**config.mk**
```make
export PLATFORM = asap7
export DESIGN_NAME = pwm_fader_flat
export DESIGN_NICKNAME = d
export VERILOG_FILES = /design/src/rtl/pwm_pkg.sv /design/src/rtl/pwm_fader_if.sv /design/src/rtl/pwm_fade_ch.sv /design/src/rtl/pwm_fader.sv /design/src/flat_wrapper.sv
export SDC_FILE = /design/constraint.sdc
export NUM_CORES = 1
export LEC_CHECK = 0
export CORE_MARGIN = 1.2
export CORE_UTILIZATION = 60
export CORNER = BC
export CTS_BUF_LIST = BUFx16f_ASAP7_75t_R
export DETAILED_ROUTE_END_ITERATION = 8
export DONT_BUFFER_PORTS = 1
export MAX_ROUTING_LAYER = M5
export PLACE_DENSITY = 0.78
export SYNTH_ARGS = -nofsm -noshare
export SYNTH_HDL_FRONTEND = slang
export SYNTH_SLANG_ARGS = --single-unit
```
**constraint.sdc**
```tcl
# times in ps, capacitances in fF
create_clock -name clk -period 460 [get_ports clk]
set_clock_uncertainty 20 [all_clocks]
set_input_delay 23 -clock clk [delete_from_list [all_inputs] [get_ports clk]]
set_output_delay 23 -clock clk [all_outputs]
set_load 3 [all_outputs]
```
**src/rtl/pwm_pkg.sv**
```systemverilog
// Shared constants and helpers for the multi-channel PWM fader.
package pwm_pkg;

    localparam int NCH_DEF    = 3;
    localparam int NBPC_DEF   = 8;
    localparam int NBPRE_DEF  = 16;
    localparam int NBRATE_DEF = 8;
    localparam int PWM_MAX    = (2 ** NBPC_DEF) - 1;

    // Smallest select width able to address n channels (never below 1 bit).
    function automatic int clog2_ch(input int n);
        int w;
        w = 1;
        while ((2 ** w) < n) begin
            w = w + 1;
        end
        return w;
    endfunction

endpackage

```
**src/rtl/pwm_fader_if.sv**
```systemverilog
// Duty-load handshake bundle between a controller and the PWM fader.
interface pwm_fader_if #(
    parameter int nbch   = 2,
    parameter int nbpc   = 8,
    parameter int nbrate = 8
);
    logic              load_valid;
    logic              load_ready;
    logic [nbch-1:0]   load_ch;
    logic [nbpc-1:0]   load_duty;
    logic [nbrate-1:0] load_rate;

    modport master (
        output load_valid, load_ch, load_duty, load_rate,
        input  load_ready
    );

    modport slave (
        input  load_valid, load_ch, load_duty, load_rate,
        output load_ready
    );
endinterface

```
**src/rtl/pwm_fade_ch.sv**
```systemverilog
// One PWM channel: current/target duty, ramp divider, compare and busy flag.
module pwm_fade_ch
    import pwm_pkg::*;
#(
    parameter int nbpc   = NBPC_DEF,
    parameter int nbrate = NBRATE_DEF
) (
    input  logic              clk,
    input  logic              rst,
    input  logic              en,
    input  logic              boundary,
    input  logic              ld,
    input  logic [nbpc-1:0]   count,
    input  logic [nbpc-1:0]   ld_duty,
    input  logic [nbrate-1:0] ld_rate,
    output logic              pwm,
    output logic              busy
);

    logic [nbpc-1:0]   cur;
    logic [nbpc-1:0]   tgt;
    logic [nbrate-1:0] rate;
    logic [nbrate-1:0] rcnt;

    // A load on the boundary cycle takes priority, so cur only moves on the following boundary.
    always_ff @(posedge clk) begin
        if (rst) begin
            cur  <= '0;
            tgt  <= '0;
            rate <= '0;
            rcnt <= '0;
            pwm  <= 1'b0;
            busy <= 1'b0;
        end else begin
            pwm  <= en && (count < cur);
            busy <= (cur != tgt);
            if (ld) begin
                tgt  <= ld_duty;
                rate <= ld_rate;
                rcnt <= ld_rate;
            end else if (boundary) begin
                if (rate == '0) begin
                    cur <= tgt;
                end else if (cur != tgt) begin
                    if (rcnt > nbrate'(1)) begin
                        rcnt <= rcnt - nbrate'(1);
                    end else begin
                        cur  <= (cur < tgt) ? cur + nbpc'(1) : cur - nbpc'(1);
                        rcnt <= rate;
                    end
                end
            end
        end
    end

endmodule

```
**src/rtl/pwm_fader.sv**
```systemverilog
// Multi-channel PWM generator with shared prescaler/counter and per-channel fade engines.
module pwm_fader
    import pwm_pkg::*;
#(
    parameter int nch    = NCH_DEF,
    parameter int nbpc   = NBPC_DEF,
    parameter int nbpre  = NBPRE_DEF,
    parameter int nbrate = NBRATE_DEF,
    parameter int nbch   = clog2_ch(nch)
) (
    input  logic             clk,
    input  logic             rst,
    input  logic             en,
    input  logic [nbpre-1:0] prescale,
    pwm_fader_if.slave       load,
    output logic [nch-1:0]   pwm_out,
    output logic [nch-1:0]   busy,
    output logic             period_start
);

    logic [nbpre-1:0] pcnt;
    logic [nbpc-1:0]  count;
    logic             tick;
    logic             boundary;

    assign tick         = en && !rst && (pcnt == prescale);
    assign boundary     = tick && (count == {nbpc{1'b1}});
    assign period_start = boundary;

    // Using >= lets a shrinking prescale pull pcnt back to 0 without a tick.
    always_ff @(posedge clk) begin
        if (rst) begin
            pcnt  <= '0;
            count <= '0;
        end else if (en) begin
            pcnt <= (pcnt >= prescale) ? '0 : pcnt + nbpre'(1);
            if (tick) begin
                count <= count + nbpc'(1);
            end
        end
    end

    always_ff @(posedge clk) begin
        if (rst) begin
            load.load_ready <= 1'b0;
        end else begin
            load.load_ready <= 1'b1;
        end
    end

    for (genvar i = 0; i < nch; i++) begin : g_ch
        logic ld;

        assign ld = load.load_valid && load.load_ready && (load.load_ch == nbch'(i));

        pwm_fade_ch #(
            .nbpc   (nbpc),
            .nbrate (nbrate)
        ) u_ch (
            .clk      (clk),
            .rst      (rst),
            .en       (en),
            .boundary (boundary),
            .ld       (ld),
            .count    (count),
            .ld_duty  (load.load_duty),
            .ld_rate  (load.load_rate),
            .pwm      (pwm_out[i]),
            .busy     (busy[i])
        );
    end

endmodule

```
**src/flat_wrapper.sv**
```systemverilog
// flat-port wrapper written by rule: the top's interface ports become plain ports
module pwm_fader_flat import pwm_pkg::*;
#(
    parameter int nch    = NCH_DEF,
    parameter int nbpc   = NBPC_DEF,
    parameter int nbpre  = NBPRE_DEF,
    parameter int nbrate = NBRATE_DEF,
    parameter int nbch   = clog2_ch(nch)
)
  (clk, rst, en, prescale, pwm_out, busy, period_start, load_load_valid, load_load_ch, load_load_duty, load_load_rate, load_load_ready);
  pwm_fader_if #(.nbch(nbch), .nbpc(nbpc), .nbrate(nbrate)) load_i ();
  input  logic clk;
  input  logic rst;
  input  logic en;
  input  logic [nbpre-1:0] prescale;
  output logic [nch-1:0] pwm_out;
  output logic [nch-1:0] busy;
  output logic period_start;
  input wire logic [$bits(load_i.load_valid)-1:0] load_load_valid;
  input wire logic [$bits(load_i.load_ch)-1:0] load_load_ch;
  input wire logic [$bits(load_i.load_duty)-1:0] load_load_duty;
  input wire logic [$bits(load_i.load_rate)-1:0] load_load_rate;
  output wire logic [$bits(load_i.load_ready)-1:0] load_load_ready;
  assign load_i.load_valid = load_load_valid;
  assign load_i.load_ch = load_load_ch;
  assign load_i.load_duty = load_load_duty;
  assign load_i.load_rate = load_load_rate;
  assign load_load_ready = load_i.load_ready;
  pwm_fader #(.nch(nch), .nbpc(nbpc), .nbpre(nbpre), .nbrate(nbrate), .nbch(nbch)) u_core (.clk(clk), .rst(rst), .en(en), .prescale(prescale), .load(load_i), .pwm_out(pwm_out), .busy(busy), .period_start(period_start));
endmodule
```
; Word-level counts from Yosys, hierarchy flattened
; Index checks and enable logic that the tools add are counted.
[op_classes]
addsub = 11
mul = 0
div = 0
n_lt_le_gt_ge = 10
eq_ne = 13
n_shift = 0
mux = 29
n_bitwise = 3
n_reduce_logical = 31
[ops]
columns = cell, n
row1 = $mux 8, 27
row2 = $lt 8x8->1, 6
row3 = $sub 8x1->8 const B, 6
row4 = $add 8x1->8 const B, 4
row5 = $gt 8x1->1 const B, 3
row6 = $logic_not 8->1, 3
row7 = $ne 8x8->1, 3
row8 = $reduce_bool 2->1, 9
row9 = $add 16x1->16 const B, 1
row10 = $eq 16x16->1, 1
row11 = $ge 16x16->1, 1
row12 = $mux 16, 1
row13 = $reduce_and 4->1, 3
row14 = $logic_and 1x1->1, 10
row15 = $reduce_and 3->1, 3
row16 = $eq 8x8->1 const B, 1
row17 = $ne 2x1->1 const B, 3
row18 = $ne 2x2->1 const B, 3
row19 = $not 1->1, 3
row20 = $eq 2x1->1 const B, 1
row21 = $eq 2x2->1 const B, 1
row22 = $logic_not 2->1, 1
row23 = $reduce_and 2->1, 1
row24 = $logic_not 1->1, 1
row25 = $mux 1, 1
[word_totals]
regBits = 127
latch_bits = 0
mem_bits_rw = 0
romBits = 0
in_bits = 38
output_inout_bits = 8
elab_cells = 118
mem_count = 0

; Longest topological paths before layout
; Gate-level depths: netlist of the first run.
[logic_depth]
depth_word = 6
ltp_mapped = 16
mapped_depth_nobuf = 15

; By module
; From an unflattened synthesis of the first run, not the netlist that was laid out.
[unflattened]
hier_cells = 1005
hier_area_um2 = 126.992
[modules_own_cells]
columns = module, n_inst, cells_per_inst, area_each_um2, seq_area_each_um2
row1 = pwm_fade_ch, 3, 271, 34.015, 9.914
row2 = pwm_fader, 1, 192, 24.946, 7.290

; Worst setup path before layout of the first run
; No wires, ideal clock.
[synth_timing]
path_type = register to register
from = register u_core.g_ch[2].u_ch.cur[4]
to = register u_core.g_ch[2].u_ch.cur[6]
setup_ps = 14.4
t_arrival_ps = 338.0
slack_ps = 87.6
stages_incl_launch_ff = 16
path_cell_list = DFFHQNx1 > BUFx2 > INVx1 > AO22x1 > OR4x1 > AO221x1 > NAND2x1 > INVx1 > FAx1 > INVx1 > AND4x1 > AO21x1 > AO32x1 > XNOR2x2 > AO21x1 > AOI21x1
[synth_via]
elab_chain_cells = 5
elab_cells_between_ends = 10
cone_classes = 2 x add/sub / 1 x order compare / 1 x eq/ne / 4 x mux / 2 x reduce/logical
[synth_rtl]
columns = element, line_no
row1 = from (decl), pwm_fade_ch.sv:20  ; logic [nbpc-1:0] cur;
row2 = from (signal assigned), pwm_fade_ch.sv:43  ; cur <= tgt;
row3 = from (signal assigned), pwm_fade_ch.sv:48  ; cur <= (cur < tgt) ? cur + nbpc'(1) : cur - nbpc'(1);
row4 = $sub 8x1->8 (tied with other cells), pwm_fade_ch.sv:48
row5 = $mux 8, pwm_fade_ch.sv:48
row6 = $mux 8, pwm_fade_ch.sv:45  ; if (rcnt > nbrate'(1)) begin
row7 = $mux 8, pwm_fade_ch.sv:44  ; end else if (cur != tgt) begin
row8 = $mux 8, pwm_fade_ch.sv:42  ; if (rate == '0) begin
; Several ways; a longest one is shown, not always the timed one. The select of a mux whose other input is x is not followed.
; A chain may end at the register's enable or synchronous reset.

; Worst setup path in the final report of the first run
; Ends and elaborated chain as after synthesis.

==> flow_summary.json, run 1 <==
{
  "status": "finished, final reports clean",
  "yosysSeqAreaShare": 0.2968,
  "synth_top_area_cell": "DFFHQNx1",
  "initial_utilization": 0.6186,
  "clock_tree.root_cell": "BUFx16f",
  "period_share": 0.8857,
  "synth_most_common_cell": "DFFHQNx1",
  "yosysWarnings": 1,
  "leakage_nw": 93.33,
  "setup_tns_ps": 0,
  "insertion_delay_ps": 50,
  "slew_viol_final": 0,
  "avgViaCountPerCell": 7.927,
  "wl_m2_um": 980,
  "diodes": 0,
  "worst_slack_ps": 52.60,
  "worst_slew_pin_slew_ps": 146.2,
  "crit_fanout": 9,
  "drive_gt1_frac": 0.3869,
  "dr_wl_m3_um": 1159,
  "setup_viol": 0,
  "drv_cap": 0,
  "vias": 8958,
  "synth.top_cell.area_share": 0.2968,
  "ctsLongestPathBuffers": 2,
  "first_iter_violations": 262,
  "ir_worst_vdd_uv": 4764,
  "wl_per_cell_um": 2.170,
  "ys_ff_latch": 127,
  "dpl_worst_slack_ps": 62.92,
  "dieHeight_um": 16.82,
  "powerDensity_nw_per_um2": 9202,
  "htreeDepth": 4,
  "cp-startpoint": "u_core.g_ch[2].u_ch.cur[4]$_SDFFE_PP0P_",
  "grt_use_total": 0.1392,
  "slowest_delay_ps": 56,
  "synth_nets": 1008,
  "synthArstFlopShare": 0,
  "ant_nets": 0,
  "min_period_ps": 407.4,
  "die_area_um2": 282.9,
  "hold_class": "in -> reg",
  "clock_sinks": 127,
  "pin_count": 46,
  "synth_cell_types": 41,
  "relSlewSlack": 0.5430,
  "die_w_um": 16.82,
  "grt-ovfl-total": 0,
  "r2r_start": "u_core.g_ch[2].u_ch.cur[4]$_SDFFE_PP0P_",
  "grt_pass1_wl_um": 4017,
  "portBuffers": 0,
  "holdCritStartpoint": "rst",
  "postSynthAreaPerCell_um2": 0.1290,
  "worstPathCellList": "INVx1 > AO22x1 > OR4x1 > AO221x1 > NAND2x1 > INVx1 > FAx1 > INVx1 > AND4x1 > AO21x1 > AO32x1 > XNOR2x2 > AO21x1 > AOI21x1",
  "cp_data_arrival_time_ps": 419,
  "coreArea_um2": 201.7,
  "synth_ff_type": "DFFHQNx1",
  "rsz0062_at_grt": "false",
  "crit_buf_inv": 3,
  "crit_slowest_cell": "DFFHQNx1",
  "final_hold_viol_count": 0,
  "cts_tree": "built",
  "ys_top_cells_by_count": "DFFHQNx1 (127), NAND2x1 (79), OA211x2 (70), INVx1 (67), BUFx2 (61)",
  "grt_pass1_vias": 8121,
  "worst_ep_required_time_ps": 472,
  "final_nets": 1054,
  "crit_top_cell": "INVx1",
  "criticalPathCategory": "reg -> reg",
  "rows": 52,
  "fmax_mhz": 2455,
  "numCtsBuffers": 17,
  "drc": 0,
  "syn_area_um2": 124.8,
  "place_congestion": 0.5975,
  "path_clk_slew_ps": 9,
  "crit_family": "compound AO/OA/AOI/OAI gates",
  "route.m4.wl_um": 257,
  "grt_max_degree": 67,
  "synthCells": 967,
  "end_kind": "flip-flop",
  "synth_area_leaders": "DFFHQNx1 (30%), OA211x2 (6.5%), XNOR2x2 (5.9%)",
  "syn_to_final_growth_pct": 9.758,
  "drtPass1Iterations": 4,
  "finalWirelength_um": 2452,
  "setup.worst_path.start_class": "flip-flop",
  "dp_hpwl_um": 1673
}
[worst paths after layout]
kind	to	slack, ps	depth (start not counted)
max	u_core.g_ch[2].u_ch.cur[6]$_SDFFE_PP0P_	53	14
min	u_core.g_ch[1].u_ch.cur[6]$_SDFFE_PP0P_	3	3
max reg2reg	u_core.g_ch[2].u_ch.cur[6]$_SDFFE_PP0P_	53	14
min reg2reg	u_core.g_ch[0].u_ch.rate[3]$_SDFFE_PP0P_	23	1
[sequential cells by signal (all words and copies together), names as in the netlist]
register	count
u_core.g_ch.u_ch.rate	24
u_core.g_ch.u_ch.tgt	24
u_core.count	8
u_core.g_ch.u_ch.cur	24
u_core.pcnt	16
u_core.g_ch.u_ch.rcnt	24
u_core.g_ch.u_ch.pwm	3
u_core.g_ch.u_ch.busy	3
u_core.load.load_ready	1
[cells in the final DEF, fill, tap and decap left out, drive strengths merged, types with 21 or more instances in the layout]
| cell | count |
|---|---|
| OA211 | 70 |
| AO21 | 51 |
| INV | 82 |
| AOI211 | 33 |
| AND3 | 43 |
| BUF | 112 |
| OA21 | 35 |
| NOR2 | 55 |
| MAJ | 21 |
| DFFHQN | 127 |
| OR3 | 49 |
| XOR2 | 27 |
| NAND2 | 79 |
| OR2 | 24 |
| AND2 | 31 |
| XNOR2 | 50 |
[repair_timing]
item                      in CTS  in global routing
hold endpoints to repair      99                  0
setup buffers                  0                  0
hold buffers                  88                  0
[cells by family after synthesis]
family | Yosys count | synth area share
adders and majority gates | 24 | 0.02700
xor gates and xnor gates | 77 | 0.09945
DFF | 127 | 0.2968
AOI/OAI and AO/OA | 273 | 0.2723
buffers and inverters | 135 | 0.06404
and+or+nand+nor | 331 | 0.2404
[per-layer routing]
metal | part of all wire | track usage | up-vias
M4 | 0.10 | 0.03035 | 61
M5 | 0.022 | 0.02228 | 0
M6 | 0 | - | 0
M7 | 0 | - | -
M3 | 0.47 | 0.2035 | 542
M2 | 0.40 | 0.2649 | 4829
M1 | - | - | 3526
[worst min-delay path, cell delays in order]
cell and delay, ps:
BUFx2 12, BUFx8 31, AOI211x1 13
[layout make-up]
type | instances | area [um^2]
flip-flops and latches | 127 | 37.03
well taps | 104 | 3.033
fillers | 1018 | 64.74
repair buffers | 92 | 6.867
inverters | 70 | 3.106
clock inverters | 12 | 0.7436
multi-input cells | 705 | 79.74
clock buffers | 20 | 6.415
[through the flow]
| stage | instance area, um^2 | std cells | utilization | power (W) | hold WS, ps |
|---|---|---|---|---|---|
| 2_1_floorplan | 124.8 | 967 | - | 0.0006292 | 8.812 |
| 3_3_place_gp | 123.3 | 1010 | 0.6112 | 0.0006328 | 3.624 |
| 3_5_place_dp | 123.3 | 1010 | 0.6112 | 0.0006331 | 3.616 |
| 4_1_cts | 136.9 | 1130 | 0.6790 | 0.001261 | 0.1678 |
| 5_1_grt | 136.9 | 1130 | 0.6790 | 0.001285 | 1.751 |
| 6_report | 136.9 | 1130 | 0.6790 | 0.001260 | 2.847 |
[report_power, final]
part	switching (W)	total (W)	leakage, nW	internal, W
clock	0.000208	0.000612	6.96	0.000404
sequential	0.0000109	0.000443	20.9	0.000432
combinational	0.000101	0.000205	65.5	0.000104
Note: power is estimated with default switching activity, not from simulation.
==> run 2, diff against run 1 <==
--- a/config.mk
+++ b/config.mk
@@ -5,14 +5,14 @@
 export SDC_FILE = /design/constraint.sdc
 export NUM_CORES = 1
 export LEC_CHECK = 0
-export CORE_MARGIN = 1.2
+export CORE_MARGIN = 1
 export CORE_UTILIZATION = 60
 export CORNER = BC
 export CTS_BUF_LIST = BUFx16f_ASAP7_75t_R
 export DETAILED_ROUTE_END_ITERATION = 8
 export DONT_BUFFER_PORTS = 1
-export MAX_ROUTING_LAYER = M5
 export PLACE_DENSITY = 0.78
+export REMOVE_ABC_BUFFERS = 1
 export SYNTH_ARGS = -nofsm -noshare
 export SYNTH_HDL_FRONTEND = slang
 export SYNTH_SLANG_ARGS = --single-unit
==> run 2 against run 1 <==
  * Sequential share of layout area decreased by 0.24 points
  * Core utilization shrank 0.69 points
  * Combinational power hardly changed
  * Critical path depth unchanged
  * Global-route usage decreased by 2.9 points
  * Flip-flop and latch count stayed put
  * Fmax is 0.65% higher
  * Clock power up 5.4%
  * Die area is 4.7% lower
  * Design area is 0.89% higher
  * First-iteration DRC count grew 4.2%
  * Highest routed layer unchanged
==> flow_summary.json, run 2 (same netlist as run 1, synthesis figures left out) <==
{
  "status": "finished, final reports clean",
  "cts_tree": "built",
  "vias": 9034,
  "grt_pass1_wl_um": 3902,
  "worst_slew_pin_slew_ps": 171.4,
  "pin_count": 46,
  "dieHeight_um": 16.42,
  "htreeDepth": 4,
  "powerDensity_nw_per_um2": 9364,
  "worstPathCellList": "INVx1 > AO22x1 > OR4x1 > AO221x1 > NAND2x1 > INVx1 > FAx1 > INVx1 > AND4x1 > AO21x1 > AO32x1 > XNOR2x2 > AO21x1 > AOI21x1",
  "setup_tns_ps": 0,
  "drv_cap": 0,
  "wl_per_cell_um": 2.101,
  "ir_worst_vdd_uv": 6502,
  "multi_input_area_um2": 79.74,
  "endpoint": "u_core.g_ch[2].u_ch.cur[6]$_SDFFE_PP0P_",
  "grt_use_total": 0.1104,
  "diodes": 0,
  "finalWirelength_um": 2399,
  "initial_utilization": 0.6070,
  "die_area_um2": 269.6,
  "reg2reg_depth": 14,
  "period_share": 0.8799,
  "final_hold_viol_count": 0,
  "drc": 0,
  "die_w_um": 16.42,
  "cp_data_arrival_time_ps": 420,
  "rr_endpoint": "u_core.g_ch[2].u_ch.cur[6]$_SDFFE_PP0P_",
  "holdBufCountCts": 97,
  "place_congestion": 0.5770,
  "fillCellCount": 1026,
  "final_nets": 1064,
  "grt-ovfl-total": 0,
  "hold_class": "in -> reg",
  "setup.worst_path.start_class": "flip-flop",
  "crit_buf_inv": 3,
  "first_iter_violations": 273,
  "crit_slowest_cell": "DFFHQNx1",
  "crit_top_cell": "INVx1",
  "numCtsBuffers": 17,
  "end_kind": "flip-flop",
  "min_period_ps": 404.8,
  "dp_hpwl_um": 1639,
  "worst-path-stages": 14,
  "cts_setup_buffers": 0,
  "portBuffers": 0,
  "leakage_nw": 94.44,
  "clock_tree.root_cell": "BUFx16f",
  "final_common_cell": "DFFHQNx1",
  "ctsLongestPathBuffers": 2,
  "insertion_delay_ps": 49,
  "final_cell_mix": "DFFHQNx1 (127), BUFx2 (96), NAND2x1 (79)",
  "hold_ws_ps": 1.839,
  "grt_pass1_vias": 8271,
  "r2r_start": "u_core.g_ch[2].u_ch.cur[4]$_SDFFE_PP0P_",
  "setup_viol": 0,
  "drtPass1Iterations": 4,
  "ant_nets": 0,
  "regArea_um2": 37.03,
  "dpl_worst_slack_ps": 59.17,
  "fmax_mhz": 2471,
  "worst_slack_ps": 55.24,
  "rsz0062_at_grt": "false",
  "worst_ep_required_time_ps": 475,
  "cp-startpoint": "u_core.g_ch[2].u_ch.cur[4]$_SDFFE_PP0P_",
  "grt_max_degree": 66,
  "slew_viol_final": 0,
  "syn_to_final_growth_pct": 10.74,
  "criticalPathCategory": "reg -> reg",
  "relSlewSlack": 0.4644,
  "coreArea_um2": 205.5,
  "clock_sinks": 127,
  "drive_gt1_frac": 0.3929,
  "crit_family": "compound AO/OA/AOI/OAI gates",
  "slowest_delay_ps": 57,
  "rows": 53,
  "reg2reg_slack_ps": 55,
  "avgViaCountPerCell": 7.911,
  "crit_fanout": 9,
  "path_clk_slew_ps": 9
}
run 2: worst min-delay path by stage:
stage	startpoint	slack, ps	depth (start not counted)	to
floorplan	rst	-2	1	u_core.g_ch[0].u_ch.cur[3]$_SDFFE_PP0P_
global placement	en	4	1	u_core.g_ch[1].u_ch.pwm$_SDFF_PP0_
detailed placement	en	4	1	u_core.g_ch[1].u_ch.pwm$_SDFF_PP0_
CTS	load_load_duty[3]	0.2	4	u_core.g_ch[1].u_ch.tgt[3]$_SDFFE_PP0P_
global route	load_load_duty[3]	2	4	u_core.g_ch[1].u_ch.tgt[3]$_SDFFE_PP0P_
finish	load_load_ch[0]	2	3	u_core.g_ch[0].u_ch.rate[6]$_SDFFE_PP0P_
run 2: layout make-up:
cell class                 count  share of cell area
clock buffer                  21             0.04875
clock inverter                11            0.006121
inverter                      70             0.02248
multi-input combinational    705              0.5771
sequential                   127              0.2680
tap                          106             0.02237
timing repair buffer         102             0.05509
run 2: power breakdown:
part           internal (W)  total, W  switching (W)
combinational      0.000105  0.000205       0.000100
sequential         0.000432  0.000443      0.0000110
clock              0.000426  0.000645       0.000219
total              0.000963   0.00129       0.000331
run 2: per-layer routing:
layer	wire, um	global-route usage	vias to the layer above
M3	1173	0.2196	469
M2	949	0.2723	4966
M6	0	0	0
M4	220	0.02377	53
M7	0	0	-
M1	-	-	3546
M5	56	0.02222	0
run 2: worst reg2reg max path: stages, from the launching register on:
cell and delay, ps:
DFFHQNx1 57, INVx1 17, AO22x1 26, OR4x1 34, AO221x1 39, NAND2x1 22, INVx1 27, FAx1 34
INVx1 19, AND4x1 18, AO21x1 15, AO32x1 23, XNOR2x2 20, AO21x1 15, AOI21x1 9
run 2: per-stage QoR:
step	total power (W)	util	area, um^2	std cells
after floorplan	0.0006182	-	119.9	902
after global placement	0.0006321	0.6004	123.4	1013
after detailed placement	0.0006327	0.6004	123.4	1013
after CTS	0.001295	0.6722	138.2	1142
after global routing	0.001319	0.6722	138.2	1142
final	0.001294	0.6722	138.2	1142
==> run 3, diff against run 2 <==
--- a/config.mk
+++ b/config.mk
@@ -6,12 +6,12 @@
 export NUM_CORES = 1
 export LEC_CHECK = 0
 export CORE_MARGIN = 1
-export CORE_UTILIZATION = 60
+export CORE_UTILIZATION = 58
 export CORNER = BC
 export CTS_BUF_LIST = BUFx16f_ASAP7_75t_R
 export DETAILED_ROUTE_END_ITERATION = 8
 export DONT_BUFFER_PORTS = 1
-export PLACE_DENSITY = 0.78
+export PLACE_DENSITY = 0.79
 export REMOVE_ABC_BUFFERS = 1
 export SYNTH_ARGS = -nofsm -noshare
 export SYNTH_HDL_FRONTEND = slang
==> constraint.sdc (replaced) <==
# times in ps, capacitances in fF
create_clock -name clk -period 330 [get_ports clk]
set_clock_uncertainty 20 [all_clocks]
set_input_delay 16.5 -clock clk [delete_from_list [all_inputs] [get_ports clk]]
set_output_delay 16.5 -clock clk [all_outputs]
set_load 3 [all_outputs]
==> run 3 against run 2 <==
  * The flow now finishes with violations (negative setup slack)
  * Sequential share of layout area decreased by 1.7 points
  * First-iteration DRC count decreased by 19%
  * Global-route usage increased by 0.13 points
  * Sequential power is 39% higher
  * Setup slack worse by 56 ps
  * Flip-flop and latch count unchanged
  * Combinational power is 54% higher
==> flow_summary.json, run 3 (same netlist as run 1, synthesis figures left out) <==
{
  "setup.worst_path.start_class": "flip-flop",
  "worstPathCellList": "XNOR2x1 > OR5x1 > OR4x1 > OR5x1 > OR3x1 > BUFx3 > OA21x2 > OR3x1 > OA21x2 > NOR2x1",
  "fin_total_pwr_w": 0.001783,
  "holdPathEnd": "u_core.g_ch[0].u_ch.tgt[6]$_SDFFE_PP0P_",
  "crit_buf_inv": 1,
  "relSlewSlack": 0.6098,
  "dieHeight_um": 16.67,
  "portBuffers": 0,
  "worst_slew_pin_slew_ps": 124.8,
  "coreArea_um2": 213.4,
  "grt_pass1_vias": 8801,
  "final_hold_viol_count": 0,
  "worst_ep_required_time_ps": 341,
  "ir_worst_vdd_uv": 5771,
  "numCtsBuffers": 17,
  "wl_m2_um": 947,
  "final_nets": 1178,
  "avgViaCountPerCell": 7.686,
  "path_clk_slew_ps": 9,
  "rows": 54,
  "r2r_start": "u_core.pcnt[12]$_SDFFE_PP0P_",
  "violations": "negative setup slack",
  "rsz0062_at_grt": "true",
  "regArea_um2": 37.03,
  "drive_gt1_frac": 0.4548,
  "final_cell_mix": "DFFHQNx1 (127), BUFx2 (108), BUFx3 (105)",
  "ctsLongestPathBuffers": 2,
  "reg2reg_slack_ps": -0.3,
  "fmax_mhz": 3028,
  "finalWirelength_um": 2597,
  "powerDensity_nw_per_um2": 12070,
  "crit_family": "simple AND/OR/NAND/NOR gates",
  "end_kind": "flip-flop",
  "period_share": 1.001,
  "clock_power_share": 0.478,
  "cts_tree": "built",
  "drc": 0,
  "reg2reg_depth": 10,
  "rr_endpoint": "u_core.g_ch[1].u_ch.rcnt[6]$_SDFFE_PP0P_",
  "initial_utilization": 0.5847,
  "stdcell_area_um2": 147.7,
  "utilization": 0.6924,
  "final_common_cell": "DFFHQNx1",
  "syn_to_final_growth_pct": 18.42,
  "p_switching_w": 0.0004527,
  "drv_cap": 0,
  "holdCritStartpoint": "load_load_duty[6]",
  "grt_max_degree": 63,
  "slew_viol_final": 0,
  "crit_slowest_cell": "DFFHQNx1",
  "criticalPathCategory": "reg -> reg",
  "dr_wl_m3_um": 1314,
  "dpl_worst_slack_ps": -5.428,
  "hold_class": "in -> reg",
  "htreeDepth": 4,
  "route.m4.wl_um": 271,
  "leakage_nw": 108.5,
  "fillCellCount": 944,
  "insertion_delay_ps": 47,
  "setup_viol": 1,
  "p_int_w": 0.001330,
  "clock_sinks": 127,
  "first_iter_violations": 222,
  "cp_data_arrival_time_ps": 341,
  "die_area_um2": 277.8,
  "min_period_ps": 330.3,
  "diodes": 0,
  "worst_slack_ps": -0.2948,
  "power_frac_comb": 0.177,
  "dp_hpwl_um": 1775,
  "clock_tree.root_cell": "BUFx16f",
  "wl_per_cell_um": 2.064,
  "p_sw_frac": 0.2540,
  "pin_count": 46,
  "grt-ovfl-total": 0,
  "crit_fanout": 8,
  "grt_pass1_wl_um": 4149,
  "multi_input_area_um2": 79.75,
  "drtPass1Iterations": 4,
  "die_w_um": 16.67,
  "vias": 9669,
  "place_congestion": 0.5954,
  "status": "complete, but fails checks",
  "grt_use_total": 0.1117,
  "place_area_um2": 131.2,
  "p_seq_frac": 0.345,
  "slowest_delay_ps": 41,
  "ant_nets": 0,
  "hold-path-cell-count": 4
}
[run 3: cell types whose count changed in the layout (fill, tap and decap cells not counted)]
cell / previous run / this run
INVx6: 2 / 0
INVx5: 2 / 1
BUFx3: 5 / 105
BUFx16f: 21 / 20
INVx2: 6 / 11
INVx1: 69 / 68
AO22x2: 0 / 1
BUFx2: 96 / 108
AO22x1: 16 / 15
BUFx6f: 0 / 2
[run 3: through the flow]
stage / setup TNS (ps) / hold WS, ps / instances
after floorplan: -193.0 / -8.766 / 902
after global placement: 0 / -2.660 / 1102
after detailed placement: -5.428 / -2.464 / 1102
after CTS: 0 / 0.06100 / 1244
after global routing: -12.75 / 0.3431 / 1258
final: -0.2948 / 0.8147 / 1258
[run 3: timing repair]
item / CTS / global route
setup buffers: 1 / 14
setup endpoints to repair: 1 / 16
pin swaps: 1 / 16
endpoints found under the hold margin: 106 / 0
hold buffers: 109 / 0
[run 3: worst max-delay path by stage]
stage | start | end | cells past startpoint
floorplan | u_core.g_ch[2].u_ch.cur[5]$_SDFFE_PP0P_ | u_core.g_ch[2].u_ch.cur[6]$_SDFFE_PP0P_ | 14
global placement | u_core.g_ch[2].u_ch.cur[4]$_SDFFE_PP0P_ | u_core.g_ch[2].u_ch.cur[6]$_SDFFE_PP0P_ | 14
detailed placement | u_core.g_ch[2].u_ch.cur[4]$_SDFFE_PP0P_ | u_core.g_ch[2].u_ch.cur[6]$_SDFFE_PP0P_ | 14
CTS | u_core.g_ch[2].u_ch.cur[4]$_SDFFE_PP0P_ | u_core.g_ch[2].u_ch.cur[6]$_SDFFE_PP0P_ | 14
global route | u_core.pcnt[13]$_SDFFE_PP0P_ | u_core.g_ch[1].u_ch.rcnt[1]$_SDFFE_PP0P_ | 10
finish | u_core.pcnt[12]$_SDFFE_PP0P_ | u_core.g_ch[1].u_ch.rcnt[6]$_SDFFE_PP0P_ | 10
[run 3: layout make-up]
cell class / instances / share of cell area
inverter: 70 / 0.02122
timing repair buffer: 216 / 0.1186
clock buffer: 20 / 0.04342
multi-input combinational: 705 / 0.5398
clock inverter: 12 / 0.004934
sequential: 127 / 0.2507
tap: 108 / 0.02132
[run 3: per-layer routing]
layer  track usage  part of all wire
M2          0.2663              0.36
M3          0.2281              0.51
M4         0.02186              0.10
M5         0.02469             0.025
M6               0                 0
M7               0                 0
[run 3: power groups by stage]
stage               registers, W  clock network [W]  logic [W]
finish                  0.000615           0.000852   0.000315
global route            0.000615           0.000873   0.000325
CTS                     0.000616           0.000854   0.000306
detailed placement      0.000630                  0   0.000268
floorplan               0.000631                  0   0.000231
global placement        0.000630                  0   0.000267
[run 3: worst min-delay path: cells and delay by family]
kind / cells / cell delay [ps]
AO/OA/AOI/OAI: 1 / 22
buffers and inverters: 3 / 38
